### src/rtl/fetch_ctrl_pkg.sv
// Shared constants and state encoding for the instruction-fetch sequencer.
package fetch_ctrl_pkg;

    localparam int          DEF_IP_WIDTH   = 8;
    localparam int          DEF_LINE_WIDTH = 32;
    localparam logic [31:0] DEF_HALT_WORD  = 32'hFFFF_FFFF;

    // IDLE: waiting for start; FETCH: one-cycle memory read;
    // ISSUE: instruction offered to execute; HALT: program ended.
    typedef enum logic [1:0] {
        IDLE  = 2'd0,
        FETCH = 2'd1,
        ISSUE = 2'd2,
        HALT  = 2'd3
    } fetch_state_t;

endpackage

### src/rtl/fetch_ctrl_ip_counter.sv
// Instruction-pointer register: clear, load or increment (wrapping).
// Priority: rst > clr > load > inc.
module ip_counter #(
    parameter int W = 8
) (
    input  logic         clk,
    input  logic         rst,
    input  logic         clr,
    input  logic         inc,
    input  logic         load,
    input  logic [W-1:0] ld_val,
    output logic [W-1:0] q
);

    logic [W-1:0] r_q;

    // Update the pointer; the +1 wraps naturally at the register width.
    always_ff @(posedge clk) begin
        if (rst) begin
            r_q <= '0;
        end else if (clr) begin
            r_q <= '0;
        end else if (load) begin
            r_q <= ld_val;
        end else if (inc) begin
            r_q <= r_q + W'(1);
        end
    end

    assign q = r_q;

endmodule

### src/rtl/fetch_ctrl.sv
// Instruction-fetch sequencer: owns the IP, reads one line per FETCH,
// presents it on instr/instr_valid and applies jump redirects.
//
// Handshake: instr is transferred on a clk edge where instr_valid=1 and
// instr_ready=1; instr and instr_valid stay stable until that edge, and
// instr_ready while instr_valid=0 has no effect.
module fetch_ctrl
    import fetch_ctrl_pkg::*;
#(
    parameter int                    IP_WIDTH   = DEF_IP_WIDTH,
    parameter int                    LINE_WIDTH = DEF_LINE_WIDTH,
    parameter logic [LINE_WIDTH-1:0] HALT_WORD  = DEF_HALT_WORD
) (
    input  logic                  clk,
    input  logic                  rst,
    input  logic                  start,
    output logic                  mem_en,
    output logic [IP_WIDTH-1:0]   mem_ip,
    input  logic [LINE_WIDTH-1:0] mem_line,
    output logic [LINE_WIDTH-1:0] instr,
    output logic                  instr_valid,
    input  logic                  instr_ready,
    input  logic                  jump_en,
    input  logic [IP_WIDTH-1:0]   jump_target,
    output logic [IP_WIDTH-1:0]   cur_ip,
    output logic                  busy,
    output logic                  halted,
    output fetch_state_t          dbg_state
);

    fetch_state_t            r_state;
    logic [LINE_WIDTH-1:0]   r_instr;
    logic                    r_instr_valid;
    logic                    r_mem_en;
    logic                    r_busy;
    logic                    r_halted;

    logic                    w_hs;
    logic                    w_clr;
    logic                    w_load;
    logic                    w_inc;
    logic [IP_WIDTH-1:0]     w_ip;

    // The transfer edge; jump_en only matters here.
    assign w_hs   = (r_state == ISSUE) && r_instr_valid && instr_ready;
    assign w_clr  = start && ((r_state == IDLE) || (r_state == HALT));
    assign w_load = w_hs && jump_en;
    assign w_inc  = w_hs && !jump_en;

    ip_counter #(
        .W (IP_WIDTH)
    ) u_ip (
        .clk    (clk),
        .rst    (rst),
        .clr    (w_clr),
        .inc    (w_inc),
        .load   (w_load),
        .ld_val (jump_target),
        .q      (w_ip)
    );

    // Sequencer FSM; status outputs are registered alongside the next state.
    always_ff @(posedge clk) begin
        if (rst) begin
            r_state       <= IDLE;
            r_instr       <= '0;
            r_instr_valid <= 1'b0;
            r_mem_en      <= 1'b0;
            r_busy        <= 1'b0;
            r_halted      <= 1'b0;
        end else begin
            case (r_state)
                IDLE: begin
                    if (start) begin
                        r_state  <= FETCH;
                        r_mem_en <= 1'b1;
                        r_busy   <= 1'b1;
                    end
                end
                FETCH: begin
                    r_mem_en <= 1'b0;
                    if (mem_line == HALT_WORD) begin
                        r_state  <= HALT;
                        r_busy   <= 1'b0;
                        r_halted <= 1'b1;
                    end else begin
                        r_instr       <= mem_line;
                        r_instr_valid <= 1'b1;
                        r_state       <= ISSUE;
                    end
                end
                ISSUE: begin
                    if (w_hs) begin
                        r_instr_valid <= 1'b0;
                        r_state       <= FETCH;
                        r_mem_en      <= 1'b1;
                    end
                end
                HALT: begin
                    if (start) begin
                        r_state  <= FETCH;
                        r_mem_en <= 1'b1;
                        r_busy   <= 1'b1;
                        r_halted <= 1'b0;
                    end
                end
                default: begin
                    r_state <= IDLE;
                end
            endcase
        end
    end

    assign mem_en      = r_mem_en;
    assign mem_ip      = w_ip;
    assign cur_ip      = w_ip;
    assign instr       = r_instr;
    assign instr_valid = r_instr_valid;
    assign busy        = r_busy;
    assign halted      = r_halted;
    assign dbg_state   = r_state;

endmodule

### config.mk
export PLATFORM = ihp-sg13g2
export DESIGN_NAME = fetch_ctrl
export DESIGN_NICKNAME = d
export VERILOG_FILES = /design/src/rtl/fetch_ctrl_pkg.sv /design/src/rtl/fetch_ctrl_ip_counter.sv /design/src/rtl/fetch_ctrl.sv
export SDC_FILE = /design/constraint.sdc
export NUM_CORES = 1
export LEC_CHECK = 0
export ABC_AREA = 1
export BUFFER_PORTS_ARGS = -buffer_cell sg13g2_buf_2
export CORE_AREA = 18 18 144 147
export DETAILED_ROUTE_END_ITERATION = 7
export DIE_AREA = 0 0 162 165
export GPL_TIMING_DRIVEN = 0
export SLEW_MARGIN = 15
export SYNTH_ARGS = -nofsm -noshare
export SYNTH_HDL_FRONTEND = slang
export SYNTH_HIERARCHICAL = 1
export SYNTH_SLANG_ARGS = --single-unit
### constraint.sdc
create_clock -name clk -period 1.2 [get_ports clk]
set_input_delay 0.3 -clock clk [delete_from_list [all_inputs] [get_ports clk]]
set_output_delay 0.3 -clock clk [all_outputs]
set_load 0.05 [all_outputs]
==> results.json <==
{
  "grt_max_degree": 9,
  "cp.depth": 10,
  "required_ns": 1.30,
  "clkTransAtPathRegs_ns": 0.05,
  "crit_family": "simple AND/OR/NAND/NOR gates",
  "drv_cap": 0,
  "antenna_found_initial": 0,
  "synth_seq_cells": 46,
  "ys_seq_area_share_pct": 48.8,
  "wl_mm": 11.4,
  "yosysWarningCount": 4,
  "layout_commonest_cell": "buf_2",
  "clk_latency_ns": 0.23,
  "cts_htree_levels": 3,
  "worstMarginPinSlew_ns": 0.219,
  "finalPower_uw": 4660,
  "peakVddDrop_uv": 10300,
  "num_tap_cells": 0,
  "yosys.area.top_type": "dfrbpq_1",
  "drtIter0Drc": 82,
  "yosys.area.top_type_share_pct": 48.8,
  "min_period_ns": 1.16,
  "diodes": 0,
  "synth-main-ff-cell": "dfrbpq_1",
  "synthDistinctLibCells": 26,
  "io_buffer_count": 98,
  "reg2reg_depth": 10,
  "die_w_um": 162,
  "drc": 0,
  "syn_to_final_growth_pct": 43.8,
  "relSlewSlack_pct": 91.3,
  "design_area_um2": 6640,
  "dp_hpwl_mm": 9.10,
  "place_area_um2": 5940,
  "die_h_um": 165,
  "final_layout_size_suffix_gt1_share_pct": 31.9,
  "p_per_area_nw_per_um2": 702,
  "layout_common_cells": "buf_2 (101), nand2_1 (57), nor2_1 (55), inv_1 (46), tiehi (46)",
  "wl_per_cell_um": 21.3,
  "status": "finished, final reports clean",
  "max_freq_mhz": 864,
  "arrival_ns": 1.26,
  "cts.sinks": 46,
  "fillers": 1026,
  "cts_root_buffer": "buf_4",
  "power_leakage_uw": 0.592,
  "routed-wl-metal4_um": 222,
  "syn_inst": 344,
  "worstSetupPathType": "reg -> reg",
  "grt_first_pass_wirelength_mm": 16.6,
  "rsz0062_at_grt": "yes",
  "cts_buffer_depth": 2,
  "setup_viol": 0,
  "cpPeakStageDelay_ns": 0.21,
  "rows": 33,
  "start_util_pct": 29.4,
  "pre_cts_ws_ns": -0.480,
  "via_count": 2540,
  "syn_area_um2": 4620,
  "first_pass_iters": 4,
  "skew_ns": 0.00878,
  "hp-class": "in -> reg",
  "crit_chain": "inv_4 > nor2_2 > inv_2 > nor4_2 > buf_4 > buf_16 > inv_8 > a21oi_2 > nor2_2 > nor4_2",
  "syn_area_per_cell_um2": 13.4,
  "top_level_ports": 99,
  "final_antenna_net_count": 0,
  "gr-total-overflow": 0,
  "place.gp.congestion": 0.515,
  "metal2_length_mm": 6.17,
  "holdBufCountCts": 0,
  "worstHoldPathCells": 2,
  "cp_num_buf_inv": 5,
  "cp_slowest_cell": "dfrbpq_2",
  "drv_slew": 0,
  "fin_hold_ws_ns": 0.233,
  "cts_tree": "done",
  "startpoint_type": "register",
  "vias_per_cell": 4.77,
  "timing.final.crit_share_pct": 96.5,
  "setup_slack_ns": 0.0421,
  "fin_nets": 573,
  "grtUsageTotal_pct": 5.61,
  "grt_pass1_vias": 2459,
  "dieArea_um2": 26700,
  "end_kind": "register",
  "coreArea_um2": 15700,
  "cts_buffers": 9,
  "synthTopCellsByArea": "dfrbpq_1 (49%), nor2_1 (11%), nand2_1 (9.4%), nand3_1 (7.9%), inv_1 (5.4%)",
  "hold_viol": 0,
  "cp_max_fo": 7,
  "metal3WireLength_mm": 4.98,
  "drv_fanout": 0
}
## synthesized netlist by cell type, types with 2 or more instances
cell,instances
a21oi_1,14
nand3b_1,3
nor2_1,71
tiehi,2
nand2_1,60
dfrbpq_1,46
inv_1,46
nand3_1,40
buf_4,4
o21ai_1,2
nor2b_1,2
nor4_1,3
nor3_1,4
buf_1,15
nor2_2,11
buf_2,3
nand2b_1,3
a22oi_1,7
## sequential cells by signal, summed over array words and instances, names as in the netlist
register,count
busy,1
dbg_state,2
halted,1
instr,32
instr_valid,1
mem_en,1
u_ip/q,8
## routing by layer
metal	global-route usage (%)	vias up
Metal1	-	1425
Metal2	14.2	1071
Metal3	8.84	42
Metal4	0.0521	2
Metal5	0	-
## worst paths after layout
path,slack (ns),startpoint,end
worst max register to register,0.04,dbg_state[1],u_ip/q[1]
worst min register to register,0.31,instr[2],instr[2]
worst max-delay path,0.04,dbg_state[1],u_ip/q[1]
worst min-delay path,0.23,rst,dbg_state[0]
## area by class of cell
cell class	instances	area, um^2	share of cell area (%)
sequential	46	2260	34.0
clock inverter	2	10.9	0.164
inverter	48	287	4.32
tie	46	334	5.03
clock buffer	14	167	2.51
buffer	23	261	3.94
timing repair buffer	129	1340	20.3
multi-input combinational	225	1980	29.8
## report_power, final
part	total, uW	switching, uW	internal [uW]
Sequential	2510	97.8	2410
Clock	693	365	328
Combinational	1460	907	552
Total	4660	1370	3290
## repair_timing
action	CTS	global route
endpoints found under the hold margin	0	0
resized for setup	23	44
setup buffers	0	16
endpoints found under the setup margin	41	34
pin swaps	2	7
## kinds of logic after synthesis
group                  share of synthesized area (%)
AO/OA/AOI/OAI                                   4.79
other                                          0.314
AND/OR/NAND/NOR                                 35.6
buffers and inverters                           10.5
flip-flops                                      48.8
## per-stage QoR
stage / TNS (ns) / util (%) / cells
floorplan: 0 / - / 388
global placement: -3.44 / 37.2 / 486
detailed placement: -14.82 / 37.9 / 501
CTS: 0 / 39.5 / 517
global route: -0.135 / 42.3 / 533
finish: 0 / 42.3 / 533
(Power assumes the default switching activity.)
